<file path="src/rtl/weed_nav_ctrl.sv">
// weed_nav_ctrl: serpentine row-sweep controller for the weed robot.
// Drives forward/turn/stop commands, and debounces N_CH plant sensors. A detection
// in forward motion stops the robot for a spray dwell and lights the LEDs of the
// channels that fired.
// Optional feature macro: WEED_OBSTACLE_EN adds the obstacle input and the sticky
// obstacle_hit output. An obstacle pauses FWD/TURN and wins over a detection.
// Interface contract: there is no valid/ready handshake. enable is a level-sensitive
// run request that is sampled on every rising clock edge. All command outputs are
// registered, and exactly one of front/left/right/stop is high in every cycle.
module weed_nav_ctrl #(
  parameter int N_CH      = 4,
  parameter int ROW_LEN   = 16,
  parameter int TURN_CYC  = 4,
  parameter int NUM_ROWS  = 2,
  parameter int DEB_CYC   = 3,
  parameter int SPRAY_CYC = 5
) (
  input  logic                            clock,
  input  logic                            reset,
  input  logic                            enable,
`ifdef WEED_OBSTACLE_EN
  input  logic                            obstacle,
  output logic                            obstacle_hit,
`endif
  input  logic [N_CH-1:0]                 plant,
  output logic                            front,
  output logic                            left,
  output logic                            right,
  output logic                            stop,
  output logic [N_CH-1:0]                 led,
  output logic [$clog2(NUM_ROWS+1)-1:0]   row_count,
  output logic                            done,
  output logic                            busy,
  output logic [2:0]                      dbg_state
);

  localparam int SW = (ROW_LEN > 1)   ? $clog2(ROW_LEN)   : 1;
  localparam int TW = (TURN_CYC > 1)  ? $clog2(TURN_CYC)  : 1;
  localparam int PW = (SPRAY_CYC > 1) ? $clog2(SPRAY_CYC) : 1;
  localparam int DW = $clog2(DEB_CYC + 1);
  localparam int RW = $clog2(NUM_ROWS + 1);

  localparam logic [2:0] S_IDLE  = 3'd0;
  localparam logic [2:0] S_FWD   = 3'd1;
  localparam logic [2:0] S_TURN  = 3'd2;
  localparam logic [2:0] S_SPRAY = 3'd3;
  localparam logic [2:0] S_DONE  = 3'd4;

  logic [2:0]      st;
  logic [SW-1:0]   step;
  logic [TW-1:0]   tcnt;
  logic [PW-1:0]   scnt;
  logic            at_end;
  logic [DW-1:0]   deb [N_CH];
  logic [N_CH-1:0] armed;
  logic [N_CH-1:0] hit;
  logic            hold;
  logic            run_fwd;

  assign dbg_state = st;

`ifdef WEED_OBSTACLE_EN
  assign hold = !enable || obstacle;
`else
  assign hold = !enable;
`endif
  assign run_fwd = (st == S_FWD) && !hold;

  // A channel fires on its DEB_CYC-th consecutive high sample while armed.
  always_comb begin
    hit = '0;
    for (int i = 0; i < N_CH; i++)
      hit[i] = run_fwd && armed[i] && plant[i] && (deb[i] == DW'(DEB_CYC - 1));
  end

  // Per-channel debounce counters and arm flags. Counters run only in
  // unpaused FWD. Arming is restored whenever the sensor reads low.
  always_ff @(posedge clock or negedge reset) begin
    if (!reset) begin
      armed <= '1;
      for (int i = 0; i < N_CH; i++) deb[i] <= '0;
    end else begin
      for (int i = 0; i < N_CH; i++) begin
        if (!plant[i]) armed[i] <= 1'b1;
        else if (hit[i]) armed[i] <= 1'b0;
        if (st != S_FWD) deb[i] <= '0;
        else if (!hold) begin
          if (!plant[i]) deb[i] <= '0;
          else if (deb[i] != DW'(DEB_CYC)) deb[i] <= deb[i] + 1'b1;
        end
      end
    end
  end

  // Sweep FSM with registered command outputs, ordered {front, left, right, stop}.
  always_ff @(posedge clock or negedge reset) begin
    if (!reset) begin
      st        <= S_IDLE;
      step      <= '0;
      tcnt      <= '0;
      scnt      <= '0;
      at_end    <= 1'b0;
      {front, left, right, stop} <= 4'b0001;
      led       <= '0;
      row_count <= '0;
      done      <= 1'b0;
      busy      <= 1'b0;
    end else begin
      case (st)
        S_IDLE: begin
          done      <= 1'b0;
          row_count <= '0;
          if (enable) begin
            st   <= S_FWD;
            step <= '0;
            busy <= 1'b1;
            {front, left, right, stop} <= 4'b1000;
          end else begin
            busy <= 1'b0;
            {front, left, right, stop} <= 4'b0001;
          end
        end
        S_FWD: begin
          if (hold) begin
            {front, left, right, stop} <= 4'b0001;
          end else if (|hit) begin
            st     <= S_SPRAY;
            led    <= hit;
            scnt   <= '0;
            at_end <= (step == SW'(ROW_LEN - 1));
            {front, left, right, stop} <= 4'b0001;
          end else if (step == SW'(ROW_LEN - 1)) begin
            st   <= S_TURN;
            tcnt <= '0;
            {front, left, right, stop} <= {1'b0, row_count[0], ~row_count[0], 1'b0};
          end else begin
            step <= step + 1'b1;
            {front, left, right, stop} <= 4'b1000;
          end
        end
        S_TURN: begin
          if (hold) begin
            {front, left, right, stop} <= 4'b0001;
          end else if (tcnt == TW'(TURN_CYC - 1)) begin
            row_count <= row_count + 1'b1;
            step      <= '0;
            if (row_count + 1'b1 == RW'(NUM_ROWS)) begin
              st   <= S_DONE;
              done <= 1'b1;
              busy <= 1'b0;
              {front, left, right, stop} <= 4'b0001;
            end else begin
              st <= S_FWD;
              {front, left, right, stop} <= 4'b1000;
            end
          end else begin
            tcnt <= tcnt + 1'b1;
            {front, left, right, stop} <= {1'b0, row_count[0], ~row_count[0], 1'b0};
          end
        end
        S_SPRAY: begin
          // enable is deliberately ignored until the dwell completes.
          if (scnt == PW'(SPRAY_CYC - 1)) begin
            led <= '0;
            if (at_end) begin
              st   <= S_TURN;
              tcnt <= '0;
              {front, left, right, stop} <= {1'b0, row_count[0], ~row_count[0], 1'b0};
            end else begin
              st <= S_FWD;
              {front, left, right, stop} <= 4'b1000;
            end
          end else begin
            scnt <= scnt + 1'b1;
            {front, left, right, stop} <= 4'b0001;
          end
        end
        S_DONE: begin
          {front, left, right, stop} <= 4'b0001;
          if (!enable) begin
            st        <= S_IDLE;
            done      <= 1'b0;
            row_count <= '0;
          end
        end
        default: begin
          st <= S_IDLE;
          {front, left, right, stop} <= 4'b0001;
        end
      endcase
    end
  end

`ifdef WEED_OBSTACLE_EN
  // Sticky record that an obstacle interrupted motion. It clears in IDLE.
  always_ff @(posedge clock or negedge reset) begin
    if (!reset) obstacle_hit <= 1'b0;
    else if (st == S_IDLE) obstacle_hit <= 1'b0;
    else if (obstacle && (st == S_FWD || st == S_TURN)) obstacle_hit <= 1'b1;
  end
`endif

endmodule

</file>
<file path="config.mk">
export PLATFORM = ihp-sg13g2
export DESIGN_NAME = weed_nav_ctrl
export DESIGN_NICKNAME = d
export VERILOG_FILES = /design/src/rtl/weed_nav_ctrl.sv
export SDC_FILE = /design/constraint.sdc
export NUM_CORES = 1
export LEC_CHECK = 0
export BUFFER_PORTS_ARGS = -buffer_cell sg13g2_buf_2
export CAP_MARGIN = 10
export CORE_ASPECT_RATIO = 1.2
export CORE_MARGIN = 35
export CORE_UTILIZATION = 55
export DETAILED_ROUTE_END_ITERATION = 16
export PLACE_DENSITY = 0.88
export REMOVE_ABC_BUFFERS = 1
export SETUP_SLACK_MARGIN = 0.5
export SYNTH_ARGS = -nofsm -noshare
export SYNTH_HDL_FRONTEND = slang
export SYNTH_SLANG_ARGS = --single-unit
</file>
<file path="constraint.sdc">
create_clock -name clock -period 2 [get_ports clock]
set_input_delay 0.2 -clock clock [delete_from_list [all_inputs] [get_ports clock]]
set_output_delay 0.2 -clock clock [all_outputs]
set_load 0.005 [all_outputs]
</file>
Yosys cells after proc, flatten, opt, wreduce, memory -nomap -nowiden. Cells that the tools add are included.

$add $sub $neg: 8. Bitwise gates (word level): 1. Eq/ne operators: 40. Reduce and logical (&&, ||, !) cells: 34. Muxes and demuxes: 105.

Operators with widths (count): two-way mux 2 bit (27); two-way mux 1 bit (45); two-way mux 3 bit (12); two-way mux 4 bit (9); != test 2 bit (second input constant) (16); != test 3 x 1 -> 1 bit (second input constant) (6); AND reduction 4 bit (4); case mux 3 bit (5 select lines) (1); AND reduction 7 bit (2); logical AND 1 bit (13); adder 2 x 1 -> 2 bit (second input constant) (6); equality test 2 bit (second input constant) (6); != test 2 x 1 -> 1 bit (second input constant) (6); case mux 2 bit (3 select lines) (2); case mux 4 bit (3 select lines) (1); case mux 1 bit (3 select lines) (3); nonzero test 3 bit (3); case mux 1 bit (4 select lines) (2); case mux 4 bit (2 select lines) (1); AND reduction 2 bit (4); AND reduction 8 bit (1); equality test 3 x 2 -> 1 bit (second input constant) (2); equality test 3 bit (second input constant) (2); case mux 3 bit (2 select lines) (1); other kinds (11) (13).

Logic and storage cells: 209. Register bits: 37. Output and inout port bits: 15. Input port bits: 7.

Depth between registers and ports, before layout. Gate-level depths: netlist (run 1).

Depth after elaboration: 9. Depth in mapped cells: 7. Mapped depth without buffers: 5.

Worst setup path after synthesis (run 1). No wires, ideal clock.

Path type: flip-flop to flip-flop. Start point: reg st[1], in the netlist dbg_state[1]. End point: reg tcnt[0]. Data arrival time: 0.971 ns. Data required time: 1.878 ns. Buffers on the path: 1. Clock period less this slack: 1.093 ns. Setup time: 0.122 ns. Slack: 0.907 ns. Cell stages (with the launch flop): 7. Cells stage by stage: dfrbpq_1 buf_8 nand3b_1 and2_1 or4_1 nor3_2 mux2_1.

Cells in the longest elaborated chain, start to end: 8. Elaborated cells on any way between the ends: 27. Those cells by class: 10 x eq/ne; 1 x mux; 16 x reduce/logical.

RTL lines: start, declared (RTL line 49) `logic [2:0] st;`; start signal, assigned (RTL line 98) `st <= S_IDLE;`; start signal, assigned (RTL line 114) `st <= S_FWD;`; start signal, assigned (RTL line 127) `st <= S_SPRAY;`; equality test 3 x 1 -> 1 bit (RTL line 67, 109); logical AND 1 bit (RTL line 67) `assign run_fwd = (st == S_FWD) && !hold;`; logical AND 1 bit (3 in series) (RTL line 73) `hit[i] = run_fwd && armed[i] && plant[i] && (deb[i] == DW'(DEB_CYC - 1));`; OR reduction 4 bit (RTL line 126) `end else if (|hit) begin`; != test 2 bit (no source line); AND reduction 8 bit (no source line); end signal, assigned (RTL line 157) `tcnt <= tcnt + 1'b1;`; end, declared (RTL line 51) `logic [TW-1:0] tcnt;`.

Several ways; a longest one is shown, not always the timed one. A chain may end at the register's enable or synchronous reset.

Worst setup path after layout (run 1).
Start point: reg st[1], in the netlist dbg_state[1]. End point: reg front.

Cells in the longest elaborated chain, start to end: 9. Elaborated cells on any way between the ends: 21. Those cells by class: 3 x eq/ne; 3 x mux; 15 x reduce/logical.

RTL lines: equality test 3 x 1 -> 1 bit (RTL line 67, 109); logical AND 1 bit (RTL line 67); logical AND 1 bit (3 in series) (RTL line 73); OR reduction 4 bit (RTL line 126); two-way mux 1 bit (RTL line 126); two-way mux 1 bit (RTL line 124) `if (hold) begin`; case mux 1 bit (4 select lines) * (RTL line 109) `case (st)`; end signal, assigned (RTL line 135) `{front, left, right, stop} <= {1'b0, row_count[0], ~row_count[0], 1'b0};`; end signal, assigned (RTL line 158) `{front, left, right, stop} <= {1'b0, row_count[0], ~row_count[0], 1'b0};`; end signal, assigned (RTL line 168) `{front, left, right, stop} <= {1'b0, row_count[0], ~row_count[0], 1'b0};`; end, declared (RTL line 26) `output logic front,`.

Mark *: on every way between the ends. The rest lies on a longest branch, timed or not.

==> reports/metrics.yaml, run 1 <==
setup_path:
  reg2reg_from: "dbg_state[1]"
  cp-end-kind: "register"
  worst_path_max_delay_cell: "dfrbpq_1"
  ff2ff_path_depth: 7
  critPathArrivalTime_ps: 1440
  path_cells: "buf_1, buf_1, nor2b_1, nand2_1, nor2_1, a22oi_1, nand2b_1"
  timing.rr.end: "front"
  crit_type: "register to register"
  reg2reg_slack_ps: 650
  crit_fanout: 8
  worst_path_largest_cell_delay_ps: 190
  critPathMostFrequentCell: "buf_1"
  start_kind: "register"
  critPathLaunch: "dbg_state[1]"
  endpoint: "front"
  cp_data_required_time_ps: 2100
clocking:
  clk_path_buf_depth: 2
  cts-root-buf: "buf_4"
  htreeDepth: 3
  clk_latency_ps: 220
  cts_hold_buf: 0
  post-cts-setup-buffers: 0
  clkTransAtPathRegs_ps: 40
  cts_buffers: 9
  cts_tree: "built"
  cts_resized: 0
  clock-sinks: 37
finish:
  finalInstanceArea_um2: 3910
  syn_to_final_growth_pct: 10.2
  final_common_cell: "dfrbpq_1"
  final_nets: 266
  drive_above_1_share_pct: 13.1
  final_cell_mix: "dfrbpq_1 (37), nor2_1 (24), buf_2 (21)"
  fill_cells: 307
  antennaDiodeCount: 0
timing:
  grt_setup_unrepaired: "false"
  final.setup.tns_ps: 0
  final_max_slew_viol_count: 0
  fmax_ghz: 0.743
  fin_crit_sh_pct: 67.3
  period_needed_ps: 1350
  drv_fanout: 0
  finalClockSkew_ps: 6.31
  worstMarginPinSlew_ps: 286
  maxSlewHeadroom_pct: 88.6
  hold_viol: 0
  finalSetupViolCount: 0
pwr:
  power_density_nw_per_um2: 584
  switchingPower_uw: 573
  cellLeakagePower_uw: 0.153
  seqPwrFrac_pct: 61.0
  intPower_uw: 1710
  ir_worst_vdd_v: 0.00615
  share_comb_of_total_power_pct: 24.8
  swShare_pct: 25.1
  clkPwrFrac_pct: 14.2
drt:
  drt-pass1-iter-count: 4
  route.metal3.wl_um: 2820
  postRouteAntennaNets: 0
  drt-initial-drc-count: 114
  avgViaCountPerCell: 6.26
  wl_per_cell_um: 23.7
  wl_um: 6170
  vias: 1627
  wl_metal2_um: 3270
  route.detailed.drc: 0
  metal4_length_um: 79
synthesis:
  avgSynthCellArea_um2: 16.3
  synth-seq-area-share_pct: 51.1
  netlist_area_um2: 3550
  synth_cell_types: 28
  ys_ff_latch: 37
  synth.largest_area_cell: "dfrbpq_1"
  synth_xor_area_share_pct: 0.409
  synth_mux_area_share_pct: 1.02
  synthTopCellsByArea: "dfrbpq_1 (51%), a21oi_1 (5.1%), nor2_1 (4.9%), nor2b_1 (4.3%), a21o_1 (3.9%)"
  synth-compound-area-share_pct: 16.9
  syn-instance-count: 218
  synth_comb_area_leader: "simple AND/OR/NAND/NOR gates"
  synth-simple-area-share_pct: 25.9
  synth_warnings: 1
  yosys.area.top_type_share_pct: 51.1
worst_hold_path:
  min-delay-path-class: "input pin to async pin"
placed_design:
  dpl_cell_area_um2: 3760
  io_buffers: 21
  dp_hpwl_um: 4890
  gp_congestion: 0.502
outcome:
  status: "complete, no violations"
floorplanning:
  io_pins: 22
  rows: 22
  n_tap_cell: 0
  die-area_um2: 22600
  die_h_um: 158
  dieWidth_um: 143
  core_area_um2: 6070
  initial_core_util_pct: 58.5
global_routing:
  grt_pass1_vias: 1597
  globalRouteOverflowTotal: 0
  antenna_found_initial: 0
  grt_pass1_wl_um: 9650
  grt_max_degree: 9
  track_usage_pct: 3.80
run:
  maxCapViolCount: 0
==> state kept, by name, summed over array words and instances (netlist names), 2 cells and up <==
register   flops
scnt           3
armed          4
dbg_state      3
tcnt           2
deb            8
step           4
row_count      2
led            4
==> layout make-up <==
class	count	area [um^2]	area share, %
sequential	37	1810	46.3
multi-input combinational	160	1570	40.1
timing repair buffer	38	314	8.02
clock buffer	9	131	3.34
inverter	13	70.8	1.81
clock inverter	3	16.3	0.417
==> worst min-delay path by stage <==
| stage | start | endpoint | cells past startpoint |
|---|---|---|---|
| 4_1_cts | reset | led[0] | 1 |
| 2_1_floorplan | done | done | 2 |
| 3_3_place_gp | done | done | 2 |
| 6_report | reset | led[0] | 1 |
| 5_1_grt | reset | led[0] | 1 |
| 3_5_place_dp | done | done | 2 |
==> synth_stat cells (all sizes together) <==
cell    count
dfrbpq     37
nor2       24
a21oi      22
nor2b      17
o21ai      15
inv        13
nand2      13
a21o       11
nor3       10
a22oi       9
buf         8
nand2b      8
and2        6
and4        5
nand3b      5
nand3       3
nor4        3
and3        2
mux2        2
or4         2
a221oi      1
or2         1
xor2        1
==> per-stage QoR <==
stage,setup slack (ps),hold WS (ps),util (%),power (uW),cells
after floorplan,801,269,-,1750,210
after global placement,692,271,62.1,1950,248
after detailed placement,698,275,62.1,1970,248
after CTS,694,168,64.5,2290,260
after global routing,553,153,64.5,2400,260
final,655,175,64.5,2280,260
==> layer usage <==
layer / GRT usage (%) / part of all wire [%] / up-vias
Metal1: - / - / 867
Metal3: 6.38 / 46 / 18
Metal2: 9.09 / 53 / 742
Metal4: 0 / 1.3 / 0
Metal5: 0 / 0 / -
==> critical path, delay by kind of cell, from the launching register on <==
kind	cells	cell delay, ps
AND/OR/NAND/NOR	4	570
AO/OA/AOI/OAI	1	130
buffers and inverters	2	320
flip-flops	1	190
==> power by group through the flow <==
stage	clock network (uW)	registers (uW)	logic [uW]
2_1_floorplan	0	1400	349
3_3_place_gp	0	1400	551
3_5_place_dp	0	1410	564
4_1_cts	334	1390	567
5_1_grt	360	1410	632
6_report	325	1390	566
==> cell families (layout without fill, tap and decap cells) <==
family	Yosys count	after routing
DFF	37	37
AOI/OAI and AO/OA	58	58
buffers and inverters	21	63
and+or+nand+nor	99	99
xor gates and xnor gates	1	1
muxes	2	2
No activity file was read; power rests on OpenSTA's default activity.
==> run 2, diff against run 1 <==
Settings changed: CORE_UTILIZATION 55 to 52.
Clock period 2 ns to 1.2 ns, I/O delays scaled along.
==> reports/metrics.yaml, run 2 (synthesis gave the netlist of run 1 again) <==
outcome:
  status: "complete, no violations"  # unchanged
timing:
  worstMarginPinSlew_ps: 239  # was 286 ps
  finalClockSkew_ps: 6.39  # was 6.31 ps
  final.setup.tns_ps: 0  # unchanged
  period_needed_ps: 1080  # was 1350 ps
  grt_setup_unrepaired: "true"  # was false
  final.setup.worst_slack_ps: 116  # was 655 ps
  drv_fanout: 0  # unchanged
  final_max_slew_viol_count: 0  # unchanged
  finalSetupViolCount: 0  # unchanged
  hold_viol: 0  # unchanged
  fin_crit_sh_pct: 90.4  # was 67.3%
  maxSlewHeadroom_pct: 90.5  # was 88.6%
  fmax_ghz: 0.922  # was 0.743 GHz
setup_path:
  ff2ff_path_depth: 7  # unchanged
  reg2reg_slack_ps: 120  # was 650 ps
  crit_fanout: 5  # was 8
  start_kind: "register"  # unchanged
  timing.rr.end: "tcnt[0]"  # was front
  reg2reg_from: "dbg_state[2]"  # was dbg_state[1]
  critPathArrivalTime_ps: 1190  # was 1440 ps
  cp-end-kind: "register"  # unchanged
  cp_data_required_time_ps: 1300  # was 2100 ps
  crit_type: "register to register"  # unchanged
finish:
  finalInstanceArea_um2: 4600  # was 3910 um^2
  largest_reg_flops: 8  # unchanged
  final_nets: 309  # was 266
  drive_above_1_share_pct: 29.4  # was 13.1%
  largest_register: "deb"  # unchanged
  antennaDiodeCount: 0  # unchanged
  fill_cells: 300  # was 307
  syn_to_final_growth_pct: 29.7  # was 10.2%
  final_common_cell: "buf_1"  # was dfrbpq_1
  final_util_pct: 70.2  # was 64.5%
  final_cell_mix: "buf_1 (42), buf_2 (27), nor2_1 (21), dfrbpq_1 (21), dfrbpq_2 (16)"  # was dfrbpq_1 (37), nor2_1 (24), buf_2 (21)
clocking:
  cts-root-buf: "buf_4"  # unchanged
  cts_buffers: 9  # unchanged
  clk_path_buf_depth: 2  # unchanged
  clock-sinks: 37  # unchanged
  htreeDepth: 3  # unchanged
  clk_latency_ps: 230  # was 220 ps
  cts_tree: "built"  # unchanged
  clkTransAtPathRegs_ps: 40  # about the same
pwr:
  intPower_uw: 3170  # was 1710 uW
  switchingPower_uw: 1120  # was 573 uW
  seqPwrFrac_pct: 54.7  # was 61.0%
  clkPwrFrac_pct: 13.0  # was 14.2%
  swShare_pct: 26.1  # was 25.1%
  fin_total_pwr_uw: 4290  # was 2280 uW
  share_comb_of_total_power_pct: 32.3  # was 24.8%
  power_density_nw_per_um2: 933  # was 584 nW/um^2
  cellLeakagePower_uw: 0.157  # was 0.153 uW
  ir_worst_vdd_v: 0.00516  # was 0.00615 V
placed_design:
  dpl_cell_area_um2: 3850  # was 3760 um^2
  io_buffers: 21  # unchanged
  dp_hpwl_um: 5170  # was 4890 um
  detailedPlace.worstSlack_ps: -28.0  # was 698 ps
  gp_congestion: 0.511  # was 0.502
global_routing:
  track_usage_pct: 4.30  # was 3.80%
  antenna_found_initial: 0  # unchanged
  globalRouteOverflowTotal: 0  # unchanged
  grt_pass1_vias: 1778  # was 1,597
  grt_pass1_wl_um: 11400  # was 9650 um
  grt_max_degree: 9  # unchanged
drt:
  drt-initial-drc-count: 168  # was 114
  vias: 1960  # was 1,627
  wl_per_cell_um: 25.6  # was 23.7 um
  avgViaCountPerCell: 6.47  # was 6.26
  postRouteAntennaNets: 0  # unchanged
  drt-pass1-iter-count: 4  # unchanged
  route.detailed.drc: 0  # unchanged
  wl_um: 7740  # was 6170 um
worst_hold_path:
  hold_path_depth: 3
  min-delay-path-class: "input pin to register"  # was input pin to async pin
  hold-path-endpoint: "deb[2]"
  worstHoldStart: "plant[2]"
floorplanning:
  io_pins: 22  # unchanged
  die-area_um2: 23300  # was 22,600 um^2
  n_tap_cell: 0  # unchanged
  dieWidth_um: 145  # was 143 um
  core_area_um2: 6550  # was 6070 um^2
  rows: 23  # was 22
  die_h_um: 161  # was 158 um
  initial_core_util_pct: 54.2  # was 58.5%
run:
  maxCapViolCount: 0  # unchanged
==> run 2: area by class of cell <==
class | instances | area, um^2 | area share (%)
flip-flops and latches | 37 | 1840 | 40.0
multi-input cells | 160 | 1660 | 36.2
clock buffers | 9 | 131 | 2.84
inverters | 13 | 72.6 | 1.58
clock inverters | 3 | 16.3 | 0.355
repair buffers | 81 | 876 | 19.0
==> run 2: critical path, stage by stage (launching register included) <==
cell      delay (ps)
dfrbpq_2         200
nand3b_1          80
buf_1             70
buf_2             80
a21oi_2           40
or2_1            160
nor3_2           130
mux2_1           190
==> run 2: timing repair <==
action | CTS | global route
hold buffers | 0 | 0
pin swaps | 7 | 18
cloned | 0 | 0
gates resized for setup | 44 | 22
setup buffers | 21 | 12
setup endpoints to repair | 41 | 41
==> run 2: worst max-delay path by stage <==
stage	startpoint	end	slack, ps	cells past startpoint
2_1_floorplan	dbg_state[1]	tcnt[0]	1	5
3_3_place_gp	dbg_state[0]	dbg_state[1]	0.3	7
3_5_place_dp	dbg_state[0]	dbg_state[1]	-30	7
4_1_cts	step[2]	tcnt[0]	120	5
5_1_grt	dbg_state[1]	dbg_state[1]	60	7
6_report	dbg_state[2]	tcnt[0]	120	7
==> run 2: metal layers <==
metal | track usage [%] | part of all wire (%) | wire length [um] | vias up
Metal1 | - | - | - | 959
Metal2 | 11.0 | 51 | 3980 | 913
Metal3 | 6.61 | 41 | 3180 | 83
Metal4 | 0.0566 | 6.9 | 536 | 5
Metal5 | 0 | 0.50 | 39 | -
==> run 2: metrics by stage <==
step | hold slack, ps | cells
3_5_place_dp | 274 | 258
2_1_floorplan | 217 | 210
5_1_grt | 88.0 | 303
6_report | 98.7 | 303
4_1_cts | 86.0 | 291
3_3_place_gp | 276 | 258
==> run 2: power by group through the flow <==
stage | Clock [uW] | Sequential [uW] | Combinational, uW
after global routing | 632 | 2370 | 1500
after floorplan | 0 | 2340 | 582
after global placement | 0 | 2330 | 949
final | 559 | 2350 | 1390
after detailed placement | 0 | 2340 | 980
after CTS | 575 | 2340 | 1230
==> run 3, diff against run 2 <==
Settings changed: ABC_AREA from default to 1, CORE_UTILIZATION 52 to 55.
Clock period 1.2 ns to 1.1 ns, I/O delays scaled along.
==> reports/metrics.yaml, run 3 <==
drt:
  wl_um: 8440  # was 7740 um
  postRouteAntennaNets: 0  # unchanged
  vias: 2179  # was 1,960
  route.detailed.drc: 0  # unchanged
  avgViaCountPerCell: 6.07  # was 6.47
  wl_per_cell_um: 23.5  # was 25.6 um
  drt-pass1-iter-count: 4  # unchanged
  drt-initial-drc-count: 231  # was 168
setup_path:
  worst_path_largest_cell_delay_ps: 220  # was 200 ps
  start_kind: "register"  # unchanged
  cp_data_required_time_ps: 1210  # was 1300 ps
  cp-end-kind: "register"  # unchanged
  critPathMostFrequentCell: "nand2_2"
  crit_type: "register to register"  # unchanged
  crit_fanout: 5  # unchanged
  worst_path_max_delay_cell: "dfrbpq_2"  # unchanged
  path_cells: "nor2_1, nand2_2, nor2_1, a21oi_1, nor2_2, nand2_2, nand2_2, nand2_1"  # was nand3b_1, buf_1, buf_2, a21oi_2, or2_1, nor3_2, mux2_1
  critPathArrivalTime_ps: 1250  # was 1190 ps
  reg2reg_slack_ps: -40  # was 120 ps
synthesis:
  synth_cell_types: 24  # was 28
  synth_warnings: 1  # unchanged
  yosys.area.top_type_share_pct: 50.8  # was 51.1%
  synth-seq-area-share_pct: 50.8  # was 51.1%
  netlist_area_um2: 3570  # was 3550 um^2
  synth.most_common_cell: "nand2_1"  # was dfrbpq_1
  ys_top_cells_by_count: "nand2_1 (59), dfrbpq_1 (37), nor2_1 (28)"  # was dfrbpq_1 (37), nor2_1 (24), a21oi_1 (20)
  ys_ff_latch: 37  # unchanged
  synth.largest_area_cell: "dfrbpq_1"  # unchanged
  synthTopCellsByArea: "dfrbpq_1 (51%), nand2_1 (12%), nor2_1 (5.7%), o21ai_1 (5.3%), inv_1 (4.1%)"  # was dfrbpq_1 (51%), a21oi_1 (5.1%), nor2_1 (4.9%), nor2b_1 (4.3%), a21o_1 (3.9%)
  syn-instance-count: 244  # was 218
  avgSynthCellArea_um2: 14.6  # was 16.3 um^2
  synth_ff_type: "dfrbpq_1"  # unchanged
timing:
  maxSlewHeadroom_pct: 91.5  # was 90.5%
  grt_setup_unrepaired: "true"  # unchanged
  final.setup.tns_ps: -214  # was 0 ps
  finalSetupViolCount: 9  # was 0
  hold_viol: 0  # unchanged
  final_max_slew_viol_count: 0  # unchanged
  finalClockSkew_ps: 7.30  # was 6.39 ps
  final.setup.worst_slack_ps: -40.8  # was 116 ps
  fin_crit_sh_pct: 104  # was 90.4%
  period_needed_ps: 1140  # was 1080 ps
  fmax_ghz: 0.877  # was 0.922 GHz
  drv_fanout: 0  # unchanged
  worstMarginPinSlew_ps: 213  # was 239 ps
placed_design:
  dpl_cell_area_um2: 3980  # was 3850 um^2
  gp_congestion: 0.494  # was 0.511
  detailedPlace.worstSlack_ps: -19.2  # was -28.0 ps
  io_buffers: 21  # unchanged
  dp_hpwl_um: 5260  # was 5170 um
finish:
  fill_cells: 250  # was 300
  largest_register: "deb"  # unchanged
  final_cell_mix: "buf_1 (70), nand2_1 (39), dfrbpq_1 (29)"  # was buf_1 (42), buf_2 (27), nor2_1 (21), dfrbpq_1 (21), dfrbpq_2 (16)
  syn_to_final_growth_pct: 31.9  # was 29.7%
  final_common_cell: "buf_1"  # unchanged
  antennaDiodeCount: 0  # unchanged
  final_util_pct: 77.1  # was 70.2%
  finalInstanceArea_um2: 4710  # was 4600 um^2
  drive_above_1_share_pct: 30.6  # was 29.4%
  largest_reg_flops: 8  # unchanged
  final_nets: 365  # was 309
clocking:
  cts-root-buf: "buf_4"  # unchanged
  clk_latency_ps: 230  # about the same
  clk_path_buf_depth: 2  # unchanged
  htreeDepth: 3  # unchanged
  cts_tree: "built"  # unchanged
  cts_hold_buf: 0  # unchanged
  clkTransAtPathRegs_ps: 40  # about the same
  cts_buffers: 9  # unchanged
  clock-sinks: 37  # unchanged
floorplanning:
  core_area_um2: 6110  # was 6550 um^2
  io_pins: 22  # unchanged
  n_tap_cell: 0  # unchanged
  dieWidth_um: 144  # was 145 um
  rows: 22  # was 23
  die_h_um: 158  # was 161 um
  initial_core_util_pct: 58.4  # was 54.2%
  die-area_um2: 22700  # was 23,300 um^2
global_routing:
  grt_pass1_vias: 1900  # was 1,778
  grt_pass1_wl_um: 11900  # was 11,400 um
  track_usage_pct: 4.74  # was 4.30%
  grt_max_degree: 9  # unchanged
  busiest_layer: "Metal2"  # unchanged
  use_metal3_pct: 6.24  # was 6.61%
  antenna_found_initial: 0  # unchanged
  globalRouteOverflowTotal: 0  # unchanged
  grtUsagemetal2_pct: 13.5  # was 11.0%
  grtUsagemetal4_pct: 0.0605  # was 0.0566%
run:
  maxCapViolCount: 0  # unchanged
pwr:
  fin_total_pwr_uw: 5280  # was 4290 uW
  cellLeakagePower_uw: 0.122  # was 0.157 uW
  power_density_nw_per_um2: 1120  # was 933 nW/um^2
  ir_worst_vdd_v: 0.00861  # was 0.00516 V
worst_hold_path:
  min-delay-path-class: "input pin to register"  # unchanged
outcome:
  violations: "setup timing"
  status: "finished, violations left"  # was complete, no violations
-- run 3: cell types whose count changed after synthesis, moves of 5 or more --
cell / before / now
nand2_1: 13 / 59
nor2b_1: 17 / 1
inv_1: 13 / 27
nand3_1: 3 / 13
nor2_2: 0 / 10
a22oi_1: 9 / 1
a21o_1: 11 / 4
nand2_2: 0 / 7
and2_1: 6 / 0
o21ai_1: 15 / 21
and4_1: 5 / 0
buf_1: 5 / 0
-- run 3: final timing paths --
kind	end	from	cells past startpoint
min	armed[3]	plant[3]	2
max reg2reg	tcnt[0]	dbg_state[2]	8
max in group asynchronous	left	reset	3
min reg2reg	right	row_count[0]	1
min in group asynchronous	armed[1]	reset	1
max	tcnt[0]	dbg_state[2]	8
-- run 3: final cells by class --
cell class / count / area (um^2) / share of cell area, %
Clock buffer: 9 / 131 / 2.77
Timing Repair Buffer: 104 / 885 / 18.8
Multi-Input combinational cell: 176 / 1650 / 35.0
Sequential cell: 37 / 1830 / 38.8
Inverter: 30 / 203 / 4.32
Clock inverter: 3 / 16.3 / 0.347
-- run 3: stage by stage --
step           hold slack [ps]  cells
2_1_floorplan              207    243
3_3_place_gp               277    299
3_5_place_dp               283    299
4_1_cts                   84.6    343
5_1_grt                   68.3    359
6_report                  94.4    359
-- run 3: cells by family (layout without fill, tap and decap cells) --
kind of cell              after synthesis  after routing  synth area share, %
AOI/OAI and AO/OA                      42             42                 11.1
xor gates and xnor gates                1              1                0.407
DFF                                    37             37                 50.8
buffers and inverters                  31            146                 6.86
and+or+nand+nor                       133            133                 30.8
-- run 3: layer usage --
metal | share of wire, % | routed length [um]
Metal4 | 11 | 940
Metal2 | 53 | 4440
Metal3 | 36 | 3040
Metal5 | 0.26 | 22
-- run 3: repair_timing --
| item | in CTS | in global routing |
|---|---|---|
| gates resized for setup | 34 | 23 |
| gates cloned | 0 | 0 |
| pin swaps | 25 | 18 |
| setup buffers | 32 | 16 |
| endpoints found under the setup margin | 50 | 52 |
-- run 3: worst max-delay path: cells and delay by family, from the launching register on --
family | cells | cell delay [ps]
compound gates | 1 | 100
simple gates | 7 | 710
flops | 1 | 220
-- run 3: power breakdown --
| group | internal [uW] | switching, uW | total [uW] |
|---|---|---|---|
| Sequential | 2370 | 177 | 2550 |
| Clock | 308 | 311 | 619 |
| Combinational | 872 | 1250 | 2120 |
| Total | 3550 | 1730 | 5280 |
